`src/rtl/risc16_pkg.sv`:
```
// Shared widths and control encodings for the risc16 execute core.
package risc16_pkg;

  localparam int DW   = 16;
  localparam int NREG = 8;
  localparam int AW   = $clog2(NREG);

  typedef enum logic [2:0] {
    ALU_ADD = 3'b000,
    ALU_SUB = 3'b001,
    ALU_NOT = 3'b010,
    ALU_SHL = 3'b011,
    ALU_SHR = 3'b100,
    ALU_AND = 3'b101,
    ALU_OR  = 3'b110,
    ALU_SLT = 3'b111
  } alu_op_e;

  // Codes 6 and 7 are reserved and never take a branch.
  typedef enum logic [2:0] {
    BR_EQ = 3'd0,
    BR_NE = 3'd1,
    BR_LT = 3'd2,
    BR_LE = 3'd3,
    BR_GT = 3'd4,
    BR_GE = 3'd5
  } br_cond_e;

endpackage

```
`src/rtl/risc16_regfile.sv`:
```
// 8x16 register file: two asynchronous read ports, one synchronous write port.
import risc16_pkg::*;

module risc16_regfile (
  input  logic          clk,
  input  logic          rst,
  input  logic          we,
  input  logic [AW-1:0] waddr,
  input  logic [DW-1:0] wdata,
  input  logic [AW-1:0] raddr1,
  input  logic [AW-1:0] raddr2,
  output logic [DW-1:0] rdata1,
  output logic [DW-1:0] rdata2
);

  logic [DW-1:0] mem [NREG];

  always_ff @(posedge clk or negedge rst) begin
    if (!rst) begin
      for (int i = 0; i < NREG; i++) mem[i] <= '0;
    end else if (we) begin
      mem[waddr] <= wdata;
    end
  end

  // No bypass: a same-cycle read of the write target sees the old value.
  assign rdata1 = mem[raddr1];
  assign rdata2 = mem[raddr2];

endmodule

```
`src/rtl/risc16_exec_core.sv`:
```
// Execute core: register file, ALU with registered zero/neg flags, branch condition select.
import risc16_pkg::*;

module risc16_exec_core (
  input  logic          clk,
  input  logic          rst,
  input  logic          regw_en,
  input  logic [AW-1:0] inrw,
  input  logic [DW-1:0] regw_data,
  input  logic [AW-1:0] inrr1,
  input  logic [AW-1:0] inrr2,
  output logic [DW-1:0] regr_data1,
  output logic [DW-1:0] regr_data2,
  input  logic [DW-1:0] alu_a,
  input  logic [DW-1:0] alu_b,
  input  logic [2:0]    alu_ctrl,
  input  logic          upd_flag,
  output logic [DW-1:0] alu_result,
  output logic          zero,
  output logic          neg,
  input  logic          b,
  input  logic [2:0]    cond_sel,
  output logic          branch_taken
);

  logic cond;

  risc16_regfile u_regfile (
    .clk    (clk),
    .rst    (rst),
    .we     (regw_en),
    .waddr  (inrw),
    .wdata  (regw_data),
    .raddr1 (inrr1),
    .raddr2 (inrr2),
    .rdata1 (regr_data1),
    .rdata2 (regr_data2)
  );

  always_comb begin
    alu_result = '0;
    case (alu_op_e'(alu_ctrl))
      ALU_ADD: alu_result = alu_a + alu_b;
      ALU_SUB: alu_result = alu_a - alu_b;
      ALU_NOT: alu_result = ~alu_a;
      ALU_SHL: alu_result = alu_a << alu_b[3:0];
      ALU_SHR: alu_result = alu_a >> alu_b[3:0];
      ALU_AND: alu_result = alu_a & alu_b;
      ALU_OR:  alu_result = alu_a | alu_b;
      ALU_SLT: alu_result = {{(DW-1){1'b0}}, ($signed(alu_a) < $signed(alu_b))};
      default: alu_result = '0;
    endcase
  end

  always_ff @(posedge clk or negedge rst) begin
    if (!rst) begin
      zero <= 1'b0;
      neg  <= 1'b0;
    end else if (upd_flag) begin
      zero <= (alu_result == '0);
      neg  <= alu_result[DW-1];
    end
  end

  always_comb begin
    cond = 1'b0;
    case (br_cond_e'(cond_sel))
      BR_EQ:   cond = zero;
      BR_NE:   cond = ~zero;
      BR_LT:   cond = neg;
      BR_LE:   cond = neg | zero;
      BR_GT:   cond = ~neg & ~zero;
      BR_GE:   cond = ~neg;
      default: cond = 1'b0;
    endcase
  end

  assign branch_taken = b & cond;

endmodule

```
`config.mk`:
```
export PLATFORM = asap7
export DESIGN_NAME = risc16_exec_core
export DESIGN_NICKNAME = d
export VERILOG_FILES = /design/src/rtl/risc16_pkg.sv /design/src/rtl/risc16_regfile.sv /design/src/rtl/risc16_exec_core.sv
export SDC_FILE = /design/constraint.sdc
export NUM_CORES = 1
export LEC_CHECK = 0
export BUFFER_PORTS_ARGS = -buffer_cell BUFx3_ASAP7_75t_R
export CELL_PAD_IN_SITES_DETAIL_PLACEMENT = 1
export CELL_PAD_IN_SITES_GLOBAL_PLACEMENT = 2
export CORE_ASPECT_RATIO = 0.5
export CORE_MARGIN = 1.5
export CORE_UTILIZATION = 40
export CORNER = BC
export CTS_BUF_LIST = BUFx4_ASAP7_75t_R
export CTS_CLUSTER_DIAMETER = 5
export DETAILED_ROUTE_END_ITERATION = 16
export GPL_ROUTABILITY_DRIVEN = 0
export GPL_TIMING_DRIVEN = 0
export PLACE_DENSITY = 0.84
export SLEW_MARGIN = 15
export SYNTH_ARGS = -nofsm -noshare
export SYNTH_HDL_FRONTEND = slang
export SYNTH_SLANG_ARGS = --single-unit
```
`constraint.sdc`:
```
# times in ps, capacitances in fF
create_clock -name clk -period 610 [get_ports clk]
set_input_delay 30.5 -clock clk [delete_from_list [all_inputs] [get_ports clk]]
set_output_delay 30.5 -clock clk [all_outputs]
set_load 3 [all_outputs]
```
Yosys cells after proc, flatten, opt, wreduce, memory -nomap -nowiden:

Index checks and enable logic that the tools add are counted.

* add/sub/neg operators: 2
* magnitude comparators: 5
* equality and inequality tests: 12
* shift-type cells: 2
* multiplexer cells: 11
* bitwise logic cells: 11
* reductions and logical operators: 4

Operators with widths (number)
* 128-bit bitwise mux: 1
* 16-bit one-hot mux with 8 select lines: 1
* 16-bit binary-select mux with 3-bit select: 2
* 16-bit 2-to-1 mux: 5
* 16-bit demux with 3-bit select: 1
* 3-bit == test (second input constant): 6
* 16-bit adder: 1
* 16-bit AND: 1
* 16-bit logical NOT: 1
* 16-bit < comparator: 1
* 16-bit NOT: 1
* 16-bit bitwise OR: 1
* 16-bit by 4-bit left shift with 16-bit output: 1
* 16-bit by 4-bit >> shifter with 16-bit output: 1
* 16-bit subtractor: 1
* 3-bit by 2-bit == test with 1-bit output (second input constant): 4
* 4-bit greater-or-equal comparator (second input constant): 3
* 3-bit NOT with 4-bit output: 3
* 3-bit by 1-bit == test with 1-bit output (second input constant): 2
* 3-bit logical NOT: 2
* 1-bit one-hot mux with 6 select lines: 1
* 4-bit by 1-bit < comparator with 1-bit output (second input constant): 1
* 1-bit AND: 2
* 1-bit NOT: 2
* 2 further kinds: 2

* flip-flop bits (word level): 130
* input port bits: 68
* output and inout port bits: 51
* logic and storage cells: 57

Depth between registers and ports, before layout:

Gate-level depths: netlist of run 1.

* depth after elaboration: 6
* gate-level depth with buffers: 19
* mapped depth without buffers: 17

By module:

From an unflattened synthesis of run 1, not the netlist that was laid out.

* cells, all modules: 1530
* area, all modules: 186.289 sq um

Modules (own cells, without submodules)
* risc16_regfile: instances 1, cells each 852, area each 114.876 sq um, sequential area each 48.522 sq um
* risc16_exec_core: instances 1, cells each 678, area each 71.413 sq um, sequential area each 0.758 sq um

Worst setup path before layout of run 1:

No wires, ideal clock.

* kind: input to register
* start point: input alu_b[0]
* end point: register zero
* library setup time: 14.9 ps
* arrival: 391.5 ps
* required time: 595.1 ps
* setup slack: 203.6 ps
* cell stages on the path: 19
* buffers on the path: 2
* cells stage by stage: BUFx6f BUFx12f INVx2 OA31x2 OA31x2 AO21x1 AO21x1 AO221x1 OAI21x1 FAx1 INVx1 AND4x1 NOR3x1 OA211x2 OA211x2 AND4x1 AND5x1 AND5x1 AO32x2

* word-level cells in the longest chain between the ends: 3
* elaborated cells on any way between the ends: 9
* classes of those cells: add/sub (2); order compare (1); shift (2); mux (1); bitwise (2); reduce/logical (1)

Ends and longest elaborated chain
* from (decl): line risc16_exec_core.sv:15 `input logic [DW-1:0] alu_b,`
* 16-bit subtractor (tied with other cells): line risc16_exec_core.sv:44 `ALU_SUB: alu_result = alu_a - alu_b;`
* 16-bit one-hot mux with 8 select lines *: line risc16_exec_core.sv:42 `case (alu_op_e'(alu_ctrl))`
* 16-bit logical NOT *: line risc16_exec_core.sv:60 `zero <= (alu_result == '0);`
* to (signal assigned): line risc16_exec_core.sv:60
* to (decl): line risc16_exec_core.sv:19 `output logic zero,`

Mark *: on every way between the ends. The rest lies on a longest branch, timed or not.
A chain may end at the register's enable or synchronous reset.

Worst setup path in the final report of run 1:

* start point: input alu_b[2]
* end point: output alu_result[15]

* word-level cells in the longest chain between the ends: 2
* elaborated cells on any way between the ends: 5
* classes of those cells: add/sub (2); shift (2); mux (1)

Ends and longest elaborated chain
* 16-bit subtractor (tied with other cells): line risc16_exec_core.sv:44
* 16-bit one-hot mux with 8 select lines *: line risc16_exec_core.sv:42
* to (decl): line risc16_exec_core.sv:18 `output logic [DW-1:0] alu_result,`

Marked as above.

==> summary.txt, run 1 <==
Compound-Gate Fraction of Synth Area - 33.48%
M4 WL post-DR - 516 µm
M3 wire len - 3021 µm
Finished Layout Cells - 1960
CTS tree - done
chip height - 18.06 µm
Placed Cells - 1906
Synth cell types - 45
Max-Cap Viols - 0
RSZ-0062 raised after global routing - false
pwr dens - 6023 nW/µm²
max incr delay on CP - 34 ps
sequential cell area - 49.28 µm²
clock tree sinks - 130
Final Cell Area - 204.9 µm²
post-DP HPWL - 4734 µm
crit path DAT - 384 ps
synthesis-stage register bit count - 130
crit path max fanout - 10
Area after DPL - 200.4 µm²
overall routing resource usage - 11.48%
most frequent cell on the critical path - AO21x1
area of the multi-input gates - 116.4 µm²
TritonCTS Buffers - 17
XOR/XNOR Fraction of Synth Area - 3.359%
simple-gate share of the synthesized area - 25.85%
worst slew pin tran - 85.30 ps
reg2reg setup slack - 506 ps
share of synthesized registers carrying an async set or reset - 100.0%
synthesized-area fraction occupied by adder cells - 1.455%
warnings from Yosys - 1
Avg Cell Area, Syn - 0.1180 µm²
ANT nets after route - 0
crit start category - primary input
post-route minimum period - 414.3 ps
pin count of the biggest net entering global routing - 55
Tcrit/Tclk final - 67.92%
M2 WL - 2120 µm
commonest cells after routing, fill and taps aside - AO21x1, NAND2x1, OA211x2
worst vdd ir - 0.001724 V
Filler Cell Count - 3164
final setup fails - 0
CTS Buffer Depth - 2
DR pass1 iterations - 4
final setup TNS - 0 ps
largest cells by area after synthesis - DFFASRHQNx1, OA211x2, AO21x1, NAND2x1, NOR2x1
vias per cell - 8.313
global-route wire length before repair - 8725 µm
Cells after Synth - 1538
total wire length - 5868 µm
drt wl/cell - 2.994 µm
Core Rows - 55
Die ar. - 598.1 µm²
antenna cells - 0
Chip Width - 33.12 µm
final clock skew - 0 ps
Synth top area share - 27.16%
drt initial violations - 478
share of cells above drive strength 1 - 37.71%
Final #Nets - 1879
CTS root buf - BUFx4
Initial Util - 40.62%
H-tree levels - 4
kind of critical path - primary input to primary output
Final Max Tran Viols - 0
Fin. Hold Viols - 0
clk slew on worst S/H paths - 22 ps
Max Freq - 2.414 GHz
Port Buffers - 99
routed via count - 16290
Area Growth Syn to Fin - 12.93%
overall power - 1234 µW
Post-Syn Area - 181.4 µm²
slowest CP cell - OA211x2
I/O pin cnt - 119
Yosys top cell by area - DFFASRHQNx1
CP Cell Sequence - BUFx3, BUFx2, BUFx2, NAND2x1, OA31x2, AO21x1, AO21x1, AO221x1, OAI21x1, FAx1, AO21x1, AOI21x1, OA211x2, OA211x2, INVx1, BUFx3
Placeable Area - 446.7 µm²
min-delay worst type - primary input to flip-flop
total grt overflow - 0
post-CTS setup buffer count - 0
CTS resizes - 0
Worst Setup End Kind - primary output
DRC errors left - 0
Seq/Total Area, Yosys - 27.16%
clock latency on the worst-skew pair - 56 ps
P_leak - 0.1145 µW
Fin Hold WS - 3.120 ps
commonest non-fill, non-tap cell in the layout - AO21x1
CTS Hold Bufs - 22
vias in the first global route - 15100
worst path required time - 580 ps
Post-synth top flop - DFFASRHQNx1
Slew HR - 73.34%
largest family of logic cells by synthesized area - compound AO/OA/AOI/OAI gates
status - completed
[critical path, delay by kind of cell]
family | cells | cell delay [ps]
fa+ha+maj | 1 | 29
compound gates | 9 | 204
buf+inv | 5 | 95
simple gates | 1 | 15
[flip-flops by register name, indices dropped and copies added, names as in the netlist]
| register | flops |
|---|---|
| u_regfile.mem | 128 |
| neg | 1 |
| zero | 1 |
[final timing paths]
kind / startpoint / to / depth (start not counted)
hold reg to reg: u_regfile.mem[58] / u_regfile.mem[58] / 2
hold / removal: regw_data[8] / u_regfile.mem[24] / 3
max in group asynchronous: rst / u_regfile.mem[105] / 4
setup / recovery: alu_b[2] / alu_result[15] / 16
min in group asynchronous: rst / u_regfile.mem[28] / 3
setup reg to reg: neg / neg / 3
[where the power goes]
group	total [µW]	internal (µW)	leakage, µW	switching (µW)
Sequential	437	365	0.0153	72.5
Clock	211	78.9	0.00209	132
Combinational	586	304	0.0971	282
Total	1230	747	0.115	486
[metrics by stage]
step	util (%)	worst slack, ps
finish	45.87	195.7
global route	45.87	183.6
CTS	45.87	198.1
detailed placement	44.86	142.2
global placement	44.72	147.2
floorplan	-	203.6
[metal layers]
metal / vias to the layer above / track usage (%)
M1: 5821 / -
M2: 9196 / 25.58
M3: 1102 / 25.30
M4: 172 / 1.709
M5: 2 / 2.770
M6: 0 / 0
M7: - / 0
[layout make-up]
cell class              count  area share (%)
tie cells                 130           2.775
clock inverters            15          0.5622
inverters                 138           2.968
flip-flops and latches    130           24.05
multi-input cells        1143           56.80
clock buffers              17          0.8469
repair buffers            123           5.323
plain buffers             126           4.711
well taps                 138           1.964
[logic make-up (layout without fill, tap and decap cells)]
kind of cell / Yosys count / after routing
flip-flops: 130 / 130
AO/OA/AOI/OAI: 563 / 563
XOR/XNOR: 38 / 38
adder cells (fa/ha/maj): 19 / 19
buffers and inverters: 264 / 419
other: 1 / 130
AND/OR/NAND/NOR: 523 / 523
[cells in the mapped netlist, types with 2 or more instances]
cell type,count
AO22x1,11
DFFASRHQNx1,130
OR5x1,6
AND3x1,26
AND5x1,4
FAx1,2
BUFx2,118
OAI21x1,11
INVx1,135
OA211x2,171
AO31x2,5
AO32x1,9
NOR2x1,143
AND4x1,18
BUFx3,4
BUFx6f,3
OR3x1,82
AND2x2,38
OA33x2,2
INVx2,3
AOI211x1,4
AOI22x1,2
OR2x2,19
XOR2x2,7
MAJx2,17
AO21x1,213
OR4x1,9
OA222x2,5
NOR3x1,4
NAND2x1,171
OA21x2,94
AO221x1,10
OA31x2,4
OA22x2,5
XNOR2x2,31
AOI21x1,11
AOI221x1,3
Power figures use the tool's default switching activity.
==> run 2: changes to the inputs <==
CORE_UTILIZATION = 36   (was 40)
PLACE_DENSITY = 0.8   (was 0.84)
clock period = 355 ps   (was 610 ps; I/O delays follow)
==> summary.txt, run 2 (synthesis results as in run 1) <==
status - completed
clock latency on the worst-skew pair - 57 ps (about the same)
vias per cell - 8.151 (-1.9%)
commonest cells after routing, fill and taps aside - AO21x1, NAND2x1, OA211x2
worst vdd ir - 0.003317 V (+92%)
clock tree sinks - 130 (unchanged)
Largest regs - u_regfile.mem (128), neg (1), zero (1)
ANT nets after route - 0 (unchanged)
DRC errors left - 0 (unchanged)
CTS tree - done
CTS root buf - BUFx4
TritonCTS Buffers - 17 (unchanged)
DR pass1 iterations - 4 (unchanged)
kind of critical path - primary input to flip-flop
Critical R2R Launch - neg
worst slew pin tran - 154.8 ps (+69.54 ps)
Initial Util - 36.55% (-4.1 points)
slowest CP cell - OA31x2
global-route wire length before repair - 8653 µm (-0.83%)
commonest non-fill, non-tap cell in the layout - AO21x1
pin count of the biggest net entering global routing - 46 (-16%)
overall power - 2138 µW (+73%)
hold_sp - upd_flag
total wire length - 5876 µm (+0.14%)
routed via count - 16280 (-0.098%)
share of cells above drive strength 1 - 38.84% (+1.1 points)
Crit path max-delay family - compound AO/OA/AOI/OAI gates
CP Cell Sequence - BUFx12f, BUFx12f, INVx8, OA31x2, OA31x2, AO21x2, AO21x2, AO221x1, OAI21x1, FAx1, INVx1, AND4x1, NOR3x1, OA211x2, OA211x2, AND4x1, AND5x1, AND5x1, AO32x2
Area Growth Syn to Fin - 14.67%
P_leak - 0.1168 µW (+2.0%)
M2 WL - 2307 µm (+8.8%)
CP Buf/Inv Count - 4 (-1)
antenna cells - 0 (unchanged)
Max Freq - 2.862 GHz
final setup fails - 0 (unchanged)
Port Buffers - 99 (unchanged)
max reg flops - 128 (unchanged)
clk slew on worst S/H paths - 20 ps (-2 ps)
Fin. Hold Viols - 0 (unchanged)
reg2reg path depth - 3 (unchanged)
Fin Hold WS - 4.314 ps (+1.194 ps)
Chip Width - 34.75 µm (+4.9%)
Tcrit/Tclk final - 98.44%
reg2reg setup slack - 253 ps (-254 ps)
post-route minimum period - 349.4 ps
drt wl/cell - 2.942 µm (-1.7%)
pwr dens - 10280 nW/µm² (+71%)
Final Cell Area - 208.0 µm² (+1.5%)
Max-Cap Viols - 0 (unchanged)
final clock skew - 0 ps (unchanged)
I/O pin cnt - 119 (unchanged)
post-DP HPWL - 4664 µm (-1.5%)
drt initial violations - 412 (-14%)
Placeable Area - 496.4 µm² (+11%)
Core Rows - 58 (+5.5%)
crit start category - primary input
min-delay worst type - primary input to flip-flop
max incr delay on CP - 29 ps (-5 ps)
M3 wire len - 3019 µm (about the same)
M4 WL post-DR - 381 µm (-26%)
CTS Buffer Depth - 2 (unchanged)
Die ar. - 655.8 µm² (+9.7%)
Worst path depth - 19 (+3)
H-tree levels - 4 (unchanged)
Worst Setup End Kind - flip-flop
Hold EP - neg
Final #Nets - 1908 (+1.5%)
Final Max Tran Viols - 0 (unchanged)
largest reg by FF count - u_regfile.mem
crit path max fanout - 10 (unchanged)
total grt overflow - 0 (unchanged)
crit path DAT - 392 ps (+8 ps)
Area after DPL - 201.0 µm² (+0.33%)
hold path depth - 5 (+2)
Slew HR - 51.61% (-22 points)
chip height - 18.87 µm (+4.5%)
vias in the first global route - 14880 (-1.5%)
worst path required time - 397 ps (-182 ps)
overall routing resource usage - 10.46% (-1.0 points)
reg2reg end - neg
run 2: worst min-delay path, cell delays in order:
cell and delay (ps):
BUFx2 10, BUFx3 13, BUFx2 15, AOI21x1 7, BUFx2 12
run 2: metrics by stage:
stage	setup slack, ps	utilization [%]	cells	TNS, ps
final	5.550	41.91	1997	0
after CTS	0.3944	41.73	1988	0
after global routing	-0.09348	41.91	1997	-0.09348
after global placement	-71.98	40.37	1912	-90.65
after detailed placement	-72.51	40.50	1914	-91.47
after floorplan	-10.60	-	1667	-10.60
run 2: power breakdown:
part           total [µW]  switching, µW  internal [µW]
clock                 378            236            142
combinational        1010            480            533
sequential            747            120            627
run 2: timing repair:
item	in CTS	in global routing
setup buffers	2	10
gates resized for setup	4	3
endpoints found under the hold margin	172	0
pin swaps	3	8
setup endpoints to repair	3	3
hold buffers	42	0
run 2: final cells by class:
| cell class | count | area (µm²) |
|---|---|---|
| Fill cell | 3389 | 288.4 |
| Multi-Input combinational cell | 1143 | 116.4 |
| Sequential cell | 130 | 49.28 |
| Timing Repair Buffer | 155 | 13.41 |
| Buffer | 123 | 9.842 |
| Inverter | 138 | 6.197 |
| Tie cell | 130 | 5.686 |
| Tap cell | 146 | 4.257 |
| Clock buffer | 18 | 1.837 |
| Clock inverter | 14 | 1.123 |
run 2: worst max path at each step:
stage | startpoint | to
3_5_place_dp | alu_b[2] | zero
2_1_floorplan | alu_b[0] | zero
3_3_place_gp | alu_b[2] | zero
5_1_grt | alu_b[4] | alu_result[0]
4_1_cts | alu_a[5] | alu_result[15]
6_report | alu_b[0] | zero
run 2: routing by layer:
layer	GRT usage (%)	part of all wire, %	up-vias
M7	0	0	-
M6	0	0	0
M5	2.025	2.9	0
M4	1.395	6.5	130
M3	22.73	51	905
M2	24.26	39	9363
M1	-	-	5879
==> run 3: changes to the inputs <==
SETUP_SLACK_MARGIN = 40.0   (was unset)
==> summary.txt, run 3 (synthesis results as in run 1) <==
commonest non-fill, non-tap cell in the layout - AO21x1
clock latency on the worst-skew pair - 57 ps (about the same)
min-delay worst type - primary input to flip-flop
Filler Cell Count - 3435 (+1.4%)
Final Max Tran Viols - 0 (unchanged)
H-tree levels - 4 (unchanged)
global-route wire length before repair - 8759 µm (+1.2%)
Placeable Area - 496.4 µm² (unchanged)
DRC errors left - 0 (unchanged)
pwr dens - 10220 nW/µm² (-0.58%)
CP endpoint - zero
Critical R2R Launch - neg
final setup TNS - 0 ps (unchanged)
post-route minimum period - 327.4 ps (-22.09 ps)
total grt overflow - 0 (unchanged)
Max Freq - 3.055 GHz (+6.7%)
chip height - 18.87 µm (unchanged)
CTS tree - done
Worst Setup End Kind - flip-flop
Fin. Hold Viols - 0 (unchanged)
largest reg by FF count - u_regfile.mem
commonest cells after routing, fill and taps aside - AO21x1, NAND2x1, OA211x2
CTS Buffer Depth - 2 (unchanged)
TritonCTS Buffers - 17 (unchanged)
crit path max fanout - 7 (-3)
pre-CTS WS - -70.86 ps (+1.655 ps)
Tcrit/Tclk final - 92.22% (-6.2 points)
RSZ-0062 raised after global routing - true
reg2reg setup slack - 253 ps (about the same)
Area Growth Syn to Fin - 17.09%
P_leak - 0.1207 µW (+3.3%)
vias in the first global route - 14950 (+0.43%)
final setup margin - 27.64 ps (+22.09 ps)
Fin Hold WS - 4.761 ps (+0.4472 ps)
status - completed
overall routing resource usage - 10.60% (+0.13 points)
vias per cell - 8.106 (-0.54%)
Final Cell Area - 212.4 µm² (+2.1%)
DR top layer - M5
CP Cell Sequence - BUFx12f, BUFx12f, INVx8, OA31x2, OA31x2, AO21x2, AO21x2, AO221x1, OAI21x1, FAx1, INVx1, AND4x1, NOR3x1, OA211x2, OA211x2, AND4x1, AND5x1, AND5x1, AO32x2
worst vdd ir - 0.003811 V (+15%)
Die ar. - 655.8 µm² (unchanged)
M2 WL - 2302 µm (-0.22%)
worst setup path startpoint - alu_b[0]
Core Rows - 58 (unchanged)
Port Buffers - 99 (unchanged)
crit path DAT - 369 ps (-23 ps)
Area after DPL - 201.4 µm² (+0.17%)
kind of critical path - primary input to flip-flop
M4 WL post-DR - 376 µm (-1.3%)
Initial Util - 36.55% (unchanged)
drt wl/cell - 2.931 µm (-0.38%)
post-DP HPWL - 4697 µm (+0.70%)
final setup fails - 0 (unchanged)
Slew HR - 67.94% (+16 points)
Final #Nets - 1933 (+1.3%)
Chip Width - 34.75 µm (unchanged)
max incr delay on CP - 29 ps (about the same)
total wire length - 5927 µm (+0.87%)
routed via count - 16390 (+0.70%)
M3 wire len - 3060 µm (+1.4%)
antenna cells - 0 (unchanged)
worst path required time - 397 ps (about the same)
max reg flops - 128 (unchanged)
worst slew pin tran - 102.6 ps (-52.26 ps)
ANT nets after route - 0 (unchanged)
Max-Cap Viols - 0 (unchanged)
CTS root buf - BUFx4
clock tree sinks - 130 (unchanged)
DR pass1 iterations - 4 (unchanged)
slowest CP cell - AND5x1
crit start category - primary input
reg2reg end - neg
reg2reg path depth - 3 (unchanged)
I/O pin cnt - 119 (unchanged)
share of cells above drive strength 1 - 39.82% (+0.97 points)
Largest regs - u_regfile.mem (128), neg (1), zero (1)
clk slew on worst S/H paths - 19 ps (about the same)
final clock skew - 0 ps (unchanged)
drt initial violations - 482 (+17%)
pin count of the biggest net entering global routing - 38 (-17%)
[run 3: cell count changes in the layout (fill, tap and decap cells not counted), sizes merged]
cell and delta:
BUF +24, CKINVDC +1
[run 3: metrics by stage]
step                utilization (%)  cells  total power (µW)
global route                  42.79   2022              2242
CTS                           42.52   2009              2167
floorplan                         -   1667              1539
global placement              40.37   1912              1746
finish                        42.79   2022              2171
detailed placement            40.57   1915              1755
[run 3: layout make-up]
class / count / area (µm²) / share of cell area [%]
multi-input combinational: 1143 / 116.4 / 54.79
clock inverter: 15 / 1.545 / 0.7276
tie: 130 / 5.686 / 2.677
buffer: 126 / 11.27 / 5.306
inverter: 138 / 6.299 / 2.965
timing repair buffer: 177 / 15.95 / 7.509
tap: 146 / 4.257 / 2.004
clock buffer: 17 / 1.735 / 0.8168
sequential: 130 / 49.28 / 23.20
[run 3: worst min path at each step]
stage / cells after the start / startpoint / endpoint / slack [ps]
floorplan: 0 / rst / neg / 0.8
global placement: 2 / upd_flag / neg / 30
detailed placement: 1 / rst / u_regfile.mem[55] / 25
CTS: 5 / upd_flag / neg / 3
global route: 5 / upd_flag / neg / 3
finish: 5 / upd_flag / neg / 5
[run 3: critical path: cells and delay by family]
family	cells	cell delay [ps]
AOI/OAI and AO/OA	9	176
and+or+nand+nor	5	107
buffers and inverters	4	42
adders and majority gates	1	18
[run 3: power by group]
part	switching [µW]	total, µW	internal (µW)
logic	485	1030	549
clock network	247	389	142
registers	122	748	626
[run 3: what timing repair did]
item | in CTS | in global routing
setup buffers | 20 | 13
pin swaps | 16 | 17
hold buffers | 42 | 0
setup endpoints to repair | 3 | 3
gates resized for setup | 40 | 7
endpoints found under the hold margin | 167 | 0
[run 3: metal layers]
metal,global-route usage (%),vias up
M1,-,5929
M2,24.68,9409
M3,22.89,909
M4,1.184,144
M5,2.345,0
M6,0,0
M7,0,-
